<file path="src/rtl/btb_update_queue_pkg.sv">
// Shared BTB header: geometry of the branch target buffer and the default depth
// of the update queue that feeds its single write port.
package btb_update_queue_pkg;

    localparam int NUM_BTB_ENTRIES     = 64;
    localparam int BTB_IDX             = $clog2(NUM_BTB_ENTRIES);
    localparam int BTB_TAG             = 8;
    localparam int BTB_DATA            = 32;
    localparam int UPDQ_DEPTH_DEFAULT  = 4;

    typedef logic [BTB_IDX-1:0]  btb_idx_t;
    typedef logic [BTB_TAG-1:0]  btb_tag_t;
    typedef logic [BTB_DATA-1:0] btb_data_t;

endpackage

</file>
<file path="src/rtl/btb_update_queue.sv">
// Coalescing FIFO of BTB updates between branch resolution and the BTB write
// port; a later update to an already-queued set index replaces it in place.
module btb_update_queue
    import btb_update_queue_pkg::*;
#(
    parameter int UPDQ_DEPTH = UPDQ_DEPTH_DEFAULT
) (
    input  logic                          clock,
    input  logic                          reset,
    input  logic                          in_valid,
    input  logic [BTB_IDX-1:0]            in_idx,
    input  logic [BTB_TAG-1:0]            in_tag,
    input  logic [BTB_DATA-1:0]           in_data,
    output logic                          in_ready,
    input  logic                          drain_hold,
    output logic                          wr_en,
    output logic [BTB_IDX-1:0]            wr_idx,
    output logic [BTB_TAG-1:0]            wr_tag,
    output logic [BTB_DATA-1:0]           wr_data,
    output logic [$clog2(UPDQ_DEPTH):0]   count
);

    localparam int PTR_W = $clog2(UPDQ_DEPTH);
    localparam int CNT_W = PTR_W + 1;
    localparam logic [CNT_W-1:0] FULL_COUNT = CNT_W'(UPDQ_DEPTH);

    logic                valid_reg [UPDQ_DEPTH];
    logic [BTB_IDX-1:0]  idx_reg   [UPDQ_DEPTH];
    logic [BTB_TAG-1:0]  tag_reg   [UPDQ_DEPTH];
    logic [BTB_DATA-1:0] data_reg  [UPDQ_DEPTH];

    logic [PTR_W-1:0]    head_reg;
    logic [PTR_W-1:0]    tail_reg;
    logic [CNT_W-1:0]    count_reg;
    logic [CNT_W-1:0]    count_next;

    logic                not_empty;
    logic                pop;
    logic                accept;
    logic                coalesce;
    logic                push_new;
    logic [UPDQ_DEPTH-1:0] match_vec;

    assign not_empty = (count_reg != '0);
    assign in_ready  = (count_reg != FULL_COUNT);
    assign pop       = not_empty && !drain_hold && !reset;
    assign accept    = in_valid && in_ready;

    // The head leaving this cycle is excluded so a same-idx update is not lost
    // by merging into an entry that is already on its way out.
    generate
        for (genvar gi = 0; gi < UPDQ_DEPTH; gi++) begin : g_match
            assign match_vec[gi] = valid_reg[gi] && (idx_reg[gi] == in_idx)
                                   && !(pop && (head_reg == PTR_W'(gi)));
        end
    endgenerate

    assign coalesce   = accept && (|match_vec);
    assign push_new   = accept && !coalesce;
    assign count_next = count_reg + CNT_W'(push_new) - CNT_W'(pop);

    assign wr_en   = pop;
    assign wr_idx  = (not_empty && !reset) ? idx_reg[head_reg]  : '0;
    assign wr_tag  = (not_empty && !reset) ? tag_reg[head_reg]  : '0;
    assign wr_data = (not_empty && !reset) ? data_reg[head_reg] : '0;
    assign count   = count_reg;

    always_ff @(posedge clock) begin
        if (reset) begin
            head_reg  <= '0;
            tail_reg  <= '0;
            count_reg <= '0;
        end else begin
            if (pop)
                head_reg <= head_reg + PTR_W'(1);
            if (push_new)
                tail_reg <= tail_reg + PTR_W'(1);
            count_reg <= count_next;
        end
    end

    // Payload fields carry no reset; valid bits and count gate every use of them.
    always_ff @(posedge clock) begin
        for (int i = 0; i < UPDQ_DEPTH; i++) begin
            if (reset) begin
                valid_reg[i] <= 1'b0;
            end else if (push_new && (tail_reg == PTR_W'(i))) begin
                valid_reg[i] <= 1'b1;
                idx_reg[i]   <= in_idx;
                tag_reg[i]   <= in_tag;
                data_reg[i]  <= in_data;
            end else begin
                if (pop && (head_reg == PTR_W'(i)))
                    valid_reg[i] <= 1'b0;
                if (coalesce && match_vec[i]) begin
                    tag_reg[i]  <= in_tag;
                    data_reg[i] <= in_data;
                end
            end
        end
    end

endmodule
</file>
<file path="config.mk">
export PLATFORM = ihp-sg13g2
export DESIGN_NAME = btb_update_queue
export DESIGN_NICKNAME = d
export VERILOG_FILES = /design/src/rtl/btb_update_queue_pkg.sv /design/src/rtl/btb_update_queue.sv
export SDC_FILE = /design/constraint.sdc
export NUM_CORES = 1
export LEC_CHECK = 0
export BUFFER_PORTS_ARGS = -buffer_cell sg13g2_buf_2
export CAP_MARGIN = 20
export CORE_AREA = 18 18 336 181
export DETAILED_ROUTE_END_ITERATION = 10
export DIE_AREA = 0 0 354 199
export HOLD_SLACK_MARGIN = 0.15
export PLACE_DENSITY_LB_ADDON = 0.08
export SLEW_MARGIN = 20
export SYNTH_ARGS = -nofsm -noshare
export SYNTH_HDL_FRONTEND = slang
export SYNTH_SLANG_ARGS = --single-unit
</file>
<file path="constraint.sdc">
create_clock -name clock -period 1.5 [get_ports clock]
set_input_delay 0.225 -clock clock [delete_from_list [all_inputs] [get_ports clock]]
set_output_delay 0.225 -clock clock [all_outputs]
set_load 0.1 [all_outputs]
</file>
**Word-level counts from Yosys, hierarchy flattened**

Memory sizes are Yosys's and may differ from the RTL's. A register that Yosys moved wholly into a read port is not among the register bits.
Cells that the tools add are included.
Widths: inputs -> output; s select.

- Add/sub/neg operators: 4
- Multiply operators: 0
- Div/mod/pow operators: 0
- Order comparisons: 0
- Equal/unequal tests: 11
- Shift-type cells: 0
- Muxes and demuxes: 80
- Bitwise operators: 16
- Reductions and logical operators: 40

Operator list:

| operator | number |
|---|---|
| $mux 32 | 5 |
| $mux 1 | 57 |
| $mux 8 | 5 |
| $logic_and 1x1->1 | 26 |
| $eq 6x6->1 | 4 |
| $mux 6 | 4 |
| $mux 2 | 9 |
| $reduce_or 6->1 | 3 |
| $or 1x1->1 | 16 |
| $eq 2x2->1 const B | 4 |
| $logic_not 1->1 | 7 |
| $add 2x1->2 const B | 2 |
| $eq 2x1->1 const B | 2 |
| $logic_not 2->1 | 2 |
| $reduce_or 4->1 | 1 |
| $add 3x1->3 | 1 |
| $ne 3x3->1 const B | 1 |
| $reduce_bool 3->1 | 1 |
| $sub 3x1->3 | 1 |

- Flip-flop bits (word level): 7
- Bits in latches: 0
- RAM bits: 188
- Memory bits (read-only): 0
- Word-level logic and storage cells: 158
- Memories: 4

Memory list:

| memory | depth | bits a word | read ports | clocked after memory_dff | write ports | line | RTL |
|---|---|---|---|---|---|---|---|
| data_reg | 4 | 32 | 1 | 1 | 4 | btb_update_queue.sv:30 | `logic [BTB_DATA-1:0] data_reg [UPDQ_DEPTH];` |
| tag_reg | 4 | 8 | 1 | 1 | 4 | btb_update_queue.sv:29 | `logic [BTB_TAG-1:0] tag_reg [UPDQ_DEPTH];` |
| idx_reg | 4 | 6 | 5 | 1 | 1 | btb_update_queue.sv:28 | `logic [BTB_IDX-1:0] idx_reg [UPDQ_DEPTH];` |
| valid_reg | 4 | 1 | 4 | 0 | 4 | btb_update_queue.sv:27 | `logic valid_reg [UPDQ_DEPTH];` |

**Depth between registers and ports, before layout**

- Depth after elaboration: 18
- Gate-level depth with buffers: 11
- Depth with buffers taken out: 6

**Worst setup path before layout**

Ideal clock, no wire load.

- Path type: register to register
- From: register count_reg[0] (netlist: count[0])
- To: memory idx_reg[2][2] (netlist name)
- Setup time: 122 ps
- Arrival time: 1868 ps
- Required time: 1378 ps
- Slack: -490 ps
- Cell stages (with the launch flop): 7
- Path buffers: 1
- Cells stage by stage: dfrbpq_1 buf_16 nor2_1 nand2_1 nand2_1 nor4_2 mux2_1

- Elaborated cells between the ends (all ways): 48
- Classes of those cells: eq/ne: 1; mux: 20; reduce/logical: 27

RTL lines:

| element | line | RTL |
|---|---|---|
| from (decl) | btb_update_queue.sv:34 | `logic [CNT_W-1:0] count_reg;` |
| from (signal assigned) | btb_update_queue.sv:78 | `count_reg <= count_next;` |
| $ne 3x3->1 (*) | btb_update_queue.sv:45 | `assign in_ready = (count_reg != FULL_COUNT);` |
| net in_ready | btb_update_queue.sv:14 | `output logic in_ready,` |
| $logic_and 1x1->1 (*) | btb_update_queue.sv:47 | `assign accept = in_valid && in_ready;` |
| $logic_and 1x1->1 | btb_update_queue.sv:58 | `assign coalesce = accept && (\|match_vec);` |
| $logic_not 1->1 | btb_update_queue.sv:59 | `assign push_new = accept && !coalesce;` |
| $logic_and 1x1->1 (*) | btb_update_queue.sv:59 |  |
| $logic_and 1x1->1 | btb_update_queue.sv:87 | `end else if (push_new && (tail_reg == PTR_W'(i))) begin` |
| $mux 1 | btb_update_queue.sv:87 |  |
| $mux 1 | btb_update_queue.sv:85 | `if (reset) begin` |
| $mux 1 (implied by the code) | btb_update_queue.sv:89 | `idx_reg[i] <= in_idx;` |
| $reduce_or 6->1 (no line) | n/a |  |
| $mux 2 (no line) / $mux 1 (equally long branches) (3 in series) | n/a |  |
| to (decl) | btb_update_queue.sv:28 |  |

Mark *: on every way through the listed nets, which the timed path passes. The rest lies on a longest branch.

==> flow_summary.yaml <==
timing:
  worst_slew_margin_rel: 0.914
  finalSetupViolCount: 173
  fanout_violations: 1
  fin_skew_ns: 0.0118
  finalMaxSlewViolations: 0
  rsz0062_at_grt: "true"
  period_minus_slack_ns: 1.60
  fmaxAchievable_mhz: 624
  hold_ws_ns: 0.211
  finalHoldViolCount: 0
  final_min_period_over_clock_period: 1.07
  post-route-worst-setup-slack_ns: -0.102
  timing_worst_slew_pin_value_ns: 0.214
outcome:
  result_of_the_run: "complete, but fails checks"
  failed_checks: "fanout limit, setup timing"
drt:
  routed_via_density: 5.25
  wl_metal3_mm: 13.6
  drt-wirelength-per-cell_um: 28.2
  detail_route.wirelength.metal2_mm: 18.5
  drt_wl_total_mm: 32.2
  route.antenna.remaining_nets: 0
  detailedRoute.firstIterationViolations: 214
  route.detailed.drc: 0
  first_pass_iters: 4
  routed-via-count: 5993
  metal4_wirelength_um: 62
synthesis:
  netlist_area_mm2: 0.0170
  ys_dominant_reg_cell: "dfrbpq_1"
  yosys.cell_types.count: 34
  ys.warnings.count: 1
  ys_seq_elements: 197
  synthesis.area_per_instance_um2: 26.4
  ys_seq_area_frac: 0.568
  post_synth_inst_count: 644
worst_setup_path:
  cp.required_ns: 1.67
  worstReg2RegEnd: "data_reg[3][16]"
  worstRegToRegCells: 10
  slowest_cp_cell: "or4_1"
  crit_chain: "or4_1 -> o21ai_1 -> or4_1 -> buf_2 -> buf_2 -> nand4_1 -> a21oi_2 -> buf_8 -> buf_16 -> mux2_1"
  critical-path-max-stage-delay_ns: 0.20
  endpoint_kind: "register"
  cp.arrival_ns: 1.77
  timing.reg2reg.setup_slack_ns: -0.10
  r2r_start: "head_reg[0]"
  worstSetupPathType: "register to register"
  timing.critical_path.from_type: "register"
  largest_fanout_on_the_critical_path: 8
die:
  floorplan.initialDensity: 0.337
  num_tap_cells: 0
  floorplan.die.width_um: 354
  placement_rows: 42
  placeableCoreArea_mm2: 0.0504
  die_h_um: 199
  pin_count: 101
  die_area_mm2: 0.0704
cts:
  clk_transition_reported_paths_ns: 0.02
  clockRootBuffer: "buf_16"
  cts.sink_count: 197
  cts_buffer_count: 49
  cts_tree: "done"
  clk-insertion-delay-late_ns: 0.30
  cts_max_level: 5
  max-clock-path-buffers: 3
place:
  dpl.hpwl_mm: 23.5
  area_of_placed_instances_mm2: 0.0220
  globalplace.congestion: 0.457
  place_inst: 1009
  place.port_buffers: 100
finish:
  stdcell_area_mm2: 0.0263
  layout.cells.most_common: "tiehi"
  most-common-layout-cells: "197 x tiehi, 189 x dfrbpq_1, 185 x mux2_1, 120 x buf_16, 75 x buf_2"
  number_of_flip_flops_under_the_largest_register_name: 128
  postLayoutCoreUtil: 0.522
  fillerInstances: 2599
  finalNonFillerCells: 1141
  final_layout_size_suffix_gt1_frac: 0.268
  finish.net_count: 1187
  ant_diodes: 0
  area_added_between_synthesis_and_finish_pct: 54.9
grt:
  via_count_of_the_first_global_routing_pass: 6710
  largest_net_degree_at_the_start_of_global_routing: 17
  antenna_violations_before_repair: 0
  grt_pass1_wl_mm: 48.5
  grtUsageTotal: 0.0600
  globalRouteOverflowTotal: 0
run:
  maxCapViolations: 0
power:
  vdd.ir_drop.worst_mv: 5.56
  power.leakage_nw: 1810
  power_density_mw_per_mm2: 712
worst_hold_path:
  hold_path_class: "primary input to register"
  hold_depth: 4
  hold_path.startpoint: "in_valid"
  hold_end: "tail_reg[1]"
## cell type report
type | instances | area, um2 | area share
tie cells | 197 | 1430 | 0.0543
repair buffers | 302 | 6080 | 0.231
clock inverters | 5 | 27.2 | 0.00103
flip-flops and latches | 197 | 9670 | 0.367
inverters | 4 | 21.8 | 0.000827
multi-input cells | 386 | 6880 | 0.261
clock buffers | 50 | 2230 | 0.0847
## where the power goes
group          switching (mW)  internal [mW]
Clock                    1.91           4.75
Combinational            1.11           1.75
Sequential              0.438           8.80
Total                    3.45           15.3
## cell families (layout without fill, tap and decap cells)
logic type | count (synthesis) | after routing | synth area share
compound gates | 18 | 18 | 0.0107
simple gates | 111 | 111 | 0.0614
mux | 231 | 231 | 0.301
xor+xnor | 26 | 26 | 0.0222
flops | 197 | 197 | 0.568
other cells | 1 | 197 | 0.000427
buf+inv | 60 | 361 | 0.0372
## what timing repair did
action / CTS / global route
setup endpoints to repair: 199 / 231
endpoints found under the hold margin: 160 / 1
pin swaps: 20 / 17
gates resized for setup: 71 / 81
hold buffers: 39 / 1
setup buffers: 14 / 24
## critical path: cells and delay by family (launching register included)
kind | cells | cell delay, ns
buffers and inverters | 4 | 0.40
and+or+nand+nor | 3 | 0.47
muxes | 1 | 0.16
DFF | 1 | 0.17
AOI/OAI and AO/OA | 2 | 0.27
## worst max-delay path by stage
stage	start	endpoint	slack, ns	depth (start not counted)
floorplan	count[0]	idx_reg[2][2]	-0.26	10
global placement	in_idx[4]	tag_reg[2][3]	-0.24	10
detailed placement	in_idx[0]	data_reg[0][20]	-0.25	10
CTS	idx_reg[0][5]	tag_reg[1][1]	-0.04	10
global route	idx_reg[0][5]	data_reg[0][16]	-0.22	9
finish	head_reg[0]	data_reg[3][16]	-0.10	10
## synth_stat cells (all sizes together), types with 3 or more instances
cell	count	area (um2)
dfrbpq	197	9650
mux2	185	3360
buf	56	611
and2	51	463
mux4	46	1750
xor2	21	305
nor2	18	134
nand4	13	142
a21oi	8	72.6
nor4	6	76.2
nand2	5	36.3
nand3	5	45.4
o21ai	5	45.4
xnor2	5	72.6
inv	4	21.8
a21o	3	38.1
## routing by layer
layer | vias to the layer above | share of wire | GRT usage
Metal1 | 3353 | - | -
Metal2 | 2620 | 0.57 | 0.151
Metal3 | 20 | 0.42 | 0.0954
Metal4 | 0 | 0.0019 | 0
Metal5 | - | 0 | 0
## through the flow
step	power, mW	setup slack (ns)	TNS, ns
floorplan	10.9	-0.258	-23.11
global placement	11.9	-0.239	-34.29
detailed placement	11.9	-0.254	-36.63
CTS	18.8	-0.0391	-2.09
global route	19.4	-0.217	-30.64
finish	18.8	-0.102	-8.81
Power figures use the tool's default switching activity.
